==> config.mk <==
export PLATFORM = ihp-sg13g2
export DESIGN_NAME = bin_to_bcd_converter
export DESIGN_NICKNAME = d
export VERILOG_FILES = /design/src/rtl/bin_to_bcd_converter.sv
export SDC_FILE = /design/constraint.sdc
export NUM_CORES = 1
export LEC_CHECK = 0
export BUFFER_PORTS_ARGS = -buffer_cell sg13g2_buf_2
export CAP_MARGIN = 25
export CORE_ASPECT_RATIO = 0.8
export CORE_MARGIN = 22
export CORE_UTILIZATION = 51
export DETAILED_ROUTE_END_ITERATION = 6
export GPL_TIMING_DRIVEN = 0
export MAX_ROUTING_LAYER = Metal4
export PLACE_DENSITY = 0.8
export SETUP_SLACK_MARGIN = 0.4
export SLEW_MARGIN = 20
export SYNTH_ARGS = -nofsm -noshare
export SYNTH_HDL_FRONTEND = slang
export SYNTH_SLANG_ARGS = --single-unit
==> constraint.sdc <==
create_clock -name clk_in -period 1.1 [get_ports clk_in]
set_clock_uncertainty 0.15 [all_clocks]
set_input_delay 0.055 -clock clk_in [delete_from_list [all_inputs] [get_ports clk_in]]
set_output_delay 0.055 -clock clk_in [all_outputs]
set_load 0.01 [all_outputs]
==> src/rtl/bin_to_bcd_converter.sv <==
// bin_to_bcd_converter: sequential binary to packed BCD converter (shift-add-3, one bit per clock).
//   Ports: clk_in, rst_n_in (async active-low), a_in [WIDTH] operand, en_in start request,
//          y_out [4*DIGITS] packed BCD (digit 0 in [3:0]), done one-cycle result pulse,
//          busy_out accept-to-done-drop, sign_out (only with BIN2BCD_SIGNED_EN).
//   Macro BIN2BCD_SIGNED_EN: treat a_in as two's complement, convert its magnitude, report the sign.
module bin_to_bcd_converter #(
  parameter int WIDTH  = 8,
  parameter int DIGITS = 3
) (
  input  logic                  clk_in,
  input  logic                  rst_n_in,
  input  logic [WIDTH-1:0]      a_in,
  input  logic                  en_in,
  output logic [4*DIGITS-1:0]   y_out,
  output logic                  done,
  output logic                  busy_out
`ifdef BIN2BCD_SIGNED_EN
  ,
  output logic                  sign_out
`endif
);
  localparam int N  = 4*DIGITS + WIDTH;
  localparam int CW = $clog2(WIDTH + 1);
  typedef enum logic [1:0] {IDLE, SHIFT, DONE} state_t;
  state_t state, next;
  logic [N-1:0] sr, adj;
  logic [CW-1:0] cnt;
  logic [WIDTH-1:0] mag;
  logic accept, last;
  assign accept = (state == IDLE) && en_in;
  assign last   = (state == SHIFT) && (cnt == CW'(1));
`ifdef BIN2BCD_SIGNED_EN
  logic sign_pend;
  assign mag = a_in[WIDTH-1] ? -a_in : a_in;
`else
  assign mag = a_in;
`endif
  // digits are corrected independently; a digit >= 5 becomes >= 8 so the shift carries into the next digit
  always_comb begin
    adj = sr;
    for (int i = 0; i < DIGITS; i++)
      if (sr[WIDTH+4*i +: 4] >= 4'd5) adj[WIDTH+4*i +: 4] = sr[WIDTH+4*i +: 4] + 4'd3;
  end
  always_comb begin
    next = state;
    if (accept) next = SHIFT;
    else if (last) next = DONE;
    else if (state == DONE) next = IDLE;
  end
  always_ff @(posedge clk_in or negedge rst_n_in)
    if (!rst_n_in) state <= IDLE;
    else state <= next;
  always_ff @(posedge clk_in or negedge rst_n_in)
    if (!rst_n_in) begin
      sr       <= '0;
      cnt      <= '0;
      y_out    <= '0;
      done     <= 1'b0;
      busy_out <= 1'b0;
`ifdef BIN2BCD_SIGNED_EN
      sign_pend <= 1'b0;
      sign_out  <= 1'b0;
`endif
    end else begin
      done <= 1'b0;
      if (accept) begin
        sr       <= {{(4*DIGITS){1'b0}}, mag};
        cnt      <= CW'(WIDTH);
        busy_out <= 1'b1;
`ifdef BIN2BCD_SIGNED_EN
        sign_pend <= a_in[WIDTH-1];
`endif
      end else if (state == SHIFT) begin
        sr  <= {adj[N-2:0], 1'b0};
        cnt <= cnt - CW'(1);
        if (last) begin
          // BCD field of the final shifted register, taken straight from the adjusted value
          y_out <= adj[N-2 -: 4*DIGITS];
          done  <= 1'b1;
`ifdef BIN2BCD_SIGNED_EN
          sign_out <= sign_pend;
`endif
        end
      end else if (state == DONE) busy_out <= 1'b0;
    end
endmodule

Word-level counts from Yosys, hierarchy flattened
Index checks and enable logic that the tools add are counted.
{"block": "word_totals", "register_bits": 40, "out_inout_bits": 14}
{"block": "classes", "addsub": 4, "order_cmp": 3, "eq_ne": 4, "n_mux": 16, "bitwise": 1, "reduce_logical": 8}
{"op": "$mux 20", "n": 2}
{"op": "$mux 4", "n": 4}
{"op": "$ge 4x3->1 const B", "n": 3}
{"op": "$add 4x2->4 const B", "n": 2}
{"op": "$mux 1", "n": 6}
{"op": "$mux 2", "n": 3}
{"op": "$eq 4x1->1 const B", "n": 1}
{"op": "$reduce_bool 2->1", "n": 2}
{"op": "$sub 4x1->4 const B", "n": 1}
{"op": "$add 3x2->3 const B", "n": 1}
{"op": "$mux 3", "n": 1}
{"op": "$reduce_and 3->1", "n": 1}
{"op": "$reduce_bool 3->1", "n": 1}
{"op": "$eq 2x1->1 const B", "n": 1}
{"op": "$eq 2x2->1 const B", "n": 1}
{"op": "$logic_and 1x1->1", "n": 2}
{"op": "$logic_not 2->1", "n": 1}
{"op": "$ne 2x2->1 const B", "n": 1}
{"op": "$reduce_and 2->1", "n": 1}
{"op": "$not 1->1", "n": 1}

Depth between registers and ports, before layout
{"block": "depth", "ltp_word": 5, "depth_mapped": 6}

Worst setup path after synthesis
Ideal clock, no wire load.
{"block": "synth_path", "kind": "register -> register", "start": "register state[0]", "end": "register y_out[4]", "setup_time_ps": 122, "arrival_ps": 828, "required_ps": 828, "path_slack_ps": 0, "stages_incl_launch_ff": 6, "path_buffers": 2, "cell_sequence": "dfrbpq_1 buf_8 nand2b_2 nor4_2 buf_2 mux2_1"}
{"block": "synth_via", "elab_chain_len": 4, "word_cells_on_any_way": 6, "cone_classes": "1 x eq/ne; 1 x bitwise; 4 x reduce/logical"}
{"item": "start: declaration", "line_no": "25", "rtl": "state_t state, next;"}
{"item": "start signal: assignment", "line_no": "52", "rtl": "else state <= next;"}
{"item": "$logic_not 2->1", "line_no": "30", "rtl": "assign accept = (state == IDLE) && en_in;"}
{"item": "$logic_and 1x1->1", "line_no": "30"}
{"item": "$not 1->1 (no line)"}
{"item": "$reduce_and 3->1 (no line) *"}
{"item": "end signal: assignment", "line_no": "78", "rtl": "y_out <= adj[N-2 -: 4*DIGITS];"}
{"item": "end: declaration", "line_no": "14", "rtl": "output logic [4*DIGITS-1:0] y_out,"}
Mark *: on every way between the ends. The rest lies on a longest branch, timed or not.
A chain may end at the register's enable or synchronous reset.

Worst setup path after layout
{"block": "layout_path", "start": "register state[0]", "end": "register sr[11]"}
{"block": "layout_via", "elab_chain_len": 3, "word_cells_on_any_way": 5, "cone_classes": "1 x eq/ne; 1 x mux; 3 x reduce/logical"}
{"item": "$logic_not 2->1", "line_no": "30"}
{"item": "$logic_and 1x1->1", "line_no": "30"}
{"item": "$mux 20 or $reduce_bool 2->1 (tied branches)"}
{"item": "end signal: assignment", "line_no": "67", "rtl": "sr <= {{(4*DIGITS){1'b0}}, mag};"}
{"item": "end signal: assignment", "line_no": "74", "rtl": "sr <= {adj[N-2:0], 1'b0};"}
{"item": "end: declaration", "line_no": "26", "rtl": "logic [N-1:0] sr, adj;"}
Several ways; a longest one is shown, not always the timed one.

==> impl_table.tex <==
\begin{tabular}{lr}
\hline
Metric & Value \\
\hline
\multicolumn{2}{l}{\textbf{Outcome}} \\
Run status & finished, violations left \\
Violations in the final reports & hold timing, setup timing \\
\multicolumn{2}{l}{\textbf{Power and ir drop}} \\
PD cells & 1490 mW/mm\^{}2 \\
Leakage power of the design & 128 nW \\
Peak ir drop on the vdd network & 0.0103 V \\
\multicolumn{2}{l}{\textbf{Timing}} \\
Maximum clock frequency & 842 MHz \\
Sum of negative setup slack & -0.576 ns \\
Worst-Margin Slew & 0.201 ns \\
Setup-violating endpoint count in the final report & 17 \\
Hold WS & -0.00386 ns \\
Max-slew violation count & 0 \\
Number of hold violations in the final report & 1 \\
PnR worst setup slack & -0.0883 ns \\
Time the final worst path needs with I/O delays and setup & 1.19 ns \\
Headroom to the max-slew limit & 92.0\% \\
Max-fanout violation count & 0 \\
Setup repair after global routing missed its margin & true \\
Part of the cycle the worst path needs & 108\% \\
\multicolumn{2}{l}{\textbf{Hold path}} \\
Kind of path behind the tightest hold check & in -> reg \\
\multicolumn{2}{l}{\textbf{Floorplan}} \\
Row count & 18 \\
Y dimension of the die & 116 um \\
Die area & 0.0157 mm\^{}2 \\
CORE AREA & 0.00614 mm\^{}2 \\
Tap cell count & 0 \\
\# IOs & 25 \\
Initial cell density of the core & 54.5\% \\
Die span in x & 135 um \\
\multicolumn{2}{l}{\textbf{Layout}} \\
N\_diodes & 0 \\
Final core area utilization & 80.3\% \\
Final \#Nets & 303 \\
Share of final-layout standard cells stronger than drive strength 1 & 36.6\% \\
Synth-to-layout area growth & 47.5\% \\
Fillers & 215 \\
\multicolumn{2}{l}{\textbf{Placement}} \\
Final weighted congestion in routability-driven placement & 0.594 \\
Count of port buffers added during placement & 24 \\
Half-perimeter wire length of the detailed placement result & 4440 um \\
\multicolumn{2}{l}{\textbf{Clocking}} \\
TritonCTS clock tree & done \\
Maximum number of buffers from clock root to sink & 2 \\
Clk root buf & sg13g2\_buf\_4 \\
Clock sink count & 40 \\
Clock-pin slew on the worst setup and hold paths & 0.05 ns \\
Number of clock buffers inserted by TritonCTS & 9 \\
Clock latency at the later pin of the worst-skew pair & 0.22 ns \\
Maximum level of the CTS H-tree & 3 \\
\multicolumn{2}{l}{\textbf{Global routing}} \\
Maximum number of pins on one net before global-route repair & 9 \\
Number of antenna violations at the first check in global routing & 0 \\
Combined global-route utilization of all metal layers & 9.56\% \\
Global-route wire length before repair & 11900 um \\
Global route overflow & 0 \\
Via count of the first global-routing pass & 1815 \\
\multicolumn{2}{l}{\textbf{Synthesis}} \\
Synth cell types & 19 \\
Synthesized instance count & 189 \\
Xor/xnor share of the synthesized area & 0.868\% \\
Warnings from Yosys & 1 \\
Synthesized area per cell & 17.7 um\^{}2 \\
Main combinational cell family by area after synthesis & compound AO/OA/AOI/OAI gates \\
Sequential area share after synthesis & 58.6\% \\
Post-synthesis register bit count & 40 \\
Post-synthesis net count & 200 \\
Fraction of the mapped netlist area in compound gates & 19.5\% \\
Mux share of post-synthesis cell area & 3.80\% \\
Area fraction in and, or, nand and nor cells after synthesis & 12.4\% \\
Cell Area, Synth & 0.00335 mm\^{}2 \\
\multicolumn{2}{l}{\textbf{Drt}} \\
Vias post-DR & 1845 \\
Number of routed nets with antenna violations & 0 \\
Number of vias per cell & 6.36 \\
Drc violations & 0 \\
Wire length reported by the detailed router & 8420 um \\
Detailed router's first-iteration violation count & 157 \\
Wirelength per Cell & 29.0 um \\
Wl on Metal2 & 4400 um \\
TritonRoute pass-1 iters & 4 \\
Metal4 layer wire length in the routed design & 733 um \\
Amount of wire on Metal3 after detailed routing & 3290 um \\
\multicolumn{2}{l}{\textbf{Setup path}} \\
Slowest stage cell, crit path & sg13g2\_dfrbpq\_1 \\
Largest stage delay on the critical path & 0.19 ns \\
CP arrival & 1.12 ns \\
Element type at the critical path start & register \\
Critical path, cell by cell & buf\_8 > nand2b\_2 > buf\_2 > buf\_8 > buf\_8 > nor3\_2 > o21ai\_1 > o21ai\_1 \\
Family with the most delay on the worst path & buffers and inverters \\
Most common cell type on the critical path & sg13g2\_buf\_8 \\
Count of buffer and inverter cells on the critical path & 4 \\
Required @ worst endpoint & 1.03 ns \\
Crit Path Class & reg -> reg \\
Endpoint type of the worst setup path & register \\
CP max FO & 4 \\
\multicolumn{2}{l}{\textbf{Job}} \\
Number of max-cap violations & 0 \\
\hline
\end{tabular}
[layout make-up]
| type | count | area, um^2 | share of cell area (%) |
|---|---|---|---|
| Buffer | 11 | 192 | 3.90 |
| Clock buffer | 9 | 131 | 2.65 |
| Inverter | 12 | 65.3 | 1.32 |
| Multi-Input combinational cell | 126 | 1350 | 27.3 |
| Sequential cell | 40 | 1970 | 39.9 |
| Timing Repair Buffer | 92 | 1230 | 24.9 |
[per-stage QoR]
stage	setup slack [ns]	std cells	instance area [um^2]	hold slack [ns]	power (mW)
after global placement	-0.112	213	3650	0.110	4.83
after floorplan	0.0379	189	3430	0.00201	4.34
final	-0.0883	290	4930	-0.00386	7.33
after detailed placement	-0.297	228	3750	0.115	4.98
after global routing	-0.118	290	4930	0.000166	7.64
after CTS	-0.00685	279	4740	-0.0737	6.88
[where the power goes]
part           internal, mW  switching [mW]  total [mW]
Sequential             2.83           0.319        3.14
Clock                 0.300           0.324       0.624
Combinational          2.01            1.55        3.56
[worst paths after layout]
path	startpoint	to	slack, ns	cells after the start
setup / recovery	state[0]	sr[11]	-0.09	8
hold / removal	en_in	state[0]	-0.004	5
setup reg to reg	state[0]	sr[11]	-0.09	8
hold reg to reg	sr[6]	sr[6]	0.14	2
max in group asynchronous	rst_n_in	state[0]	0.41	4
min in group asynchronous	rst_n_in	y_out[6]	0.01	2
[synth_stat cells]
cell type | count | area [um^2]
sg13g2_nand2b_2 | 1 | 14.5
sg13g2_dfrbpq_1 | 40 | 1960
sg13g2_nand3_1 | 2 | 18.1
sg13g2_mux2_1 | 7 | 127
sg13g2_nor2b_1 | 4 | 36.3
sg13g2_xnor2_1 | 2 | 29.0
sg13g2_a22oi_1 | 14 | 152
sg13g2_a21oi_1 | 11 | 99.8
sg13g2_o21ai_1 | 37 | 336
sg13g2_buf_2 | 2 | 18.1
sg13g2_buf_8 | 1 | 23.6
sg13g2_nor4_2 | 1 | 21.8
sg13g2_buf_1 | 8 | 58.1
sg13g2_nand2b_1 | 3 | 27.2
sg13g2_nand2_1 | 18 | 131
sg13g2_a21o_1 | 5 | 63.5
sg13g2_nor2_1 | 14 | 102
sg13g2_nor3_1 | 7 | 63.5
sg13g2_inv_1 | 12 | 65.3
[routing by layer]
metal | track usage (%) | part of all wire (%)
Metal3 | 10.2 | 39
Metal5 | - | 0
Metal4 | 0 | 8.7
Metal2 | 18.3 | 52
[tightest hold or removal path: stages]
cell	delay [ns]
sg13g2_buf_2	0.07
sg13g2_inv_1	0.06
sg13g2_nor2_1	0.05
sg13g2_nand2_1	0.04
sg13g2_o21ai_1	0.05
[kinds of logic (layout without fill, tap and decap cells)]
| group | count (synthesis) | count (layout) |
|---|---|---|
| AOI/OAI and AO/OA | 67 | 67 |
| buffers and inverters | 23 | 124 |
| DFF | 40 | 40 |
| muxes | 7 | 7 |
| and+or+nand+nor | 50 | 50 |
| xor gates and xnor gates | 2 | 2 |
[repair_timing]
action / 4_1_cts / 5_1_grt
hold buffers: 7 / 1
setup buffers: 35 / 10
resized for setup: 67 / 19
cloned: 0 / 0
endpoints found under the setup margin: 77 / 78
pin swaps: 29 / 20
hold endpoints to repair: 12 / 5
[cells in the final DEF (no fill, tap or decap), types with 11 or more instances in the layout]
cell type / Yosys / layout
sg13g2_nand2_2: 0 / 11
sg13g2_buf_4: 0 / 13
sg13g2_buf_1: 8 / 31
sg13g2_a22oi_1: 14 / 14
sg13g2_nor2_1: 14 / 11
sg13g2_buf_8: 1 / 17
sg13g2_o21ai_1: 37 / 37
sg13g2_dfrbpq_1: 40 / 36
sg13g2_inv_1: 12 / 12
sg13g2_buf_2: 2 / 37
[registers in the layout (all words and copies together), names as in the netlist]
| name | flops |
|---|---|
| busy_out | 1 |
| state | 2 |
| sr | 20 |
| cnt | 4 |
| done | 1 |
| y_out | 12 |
(Power assumes the default switching activity.)
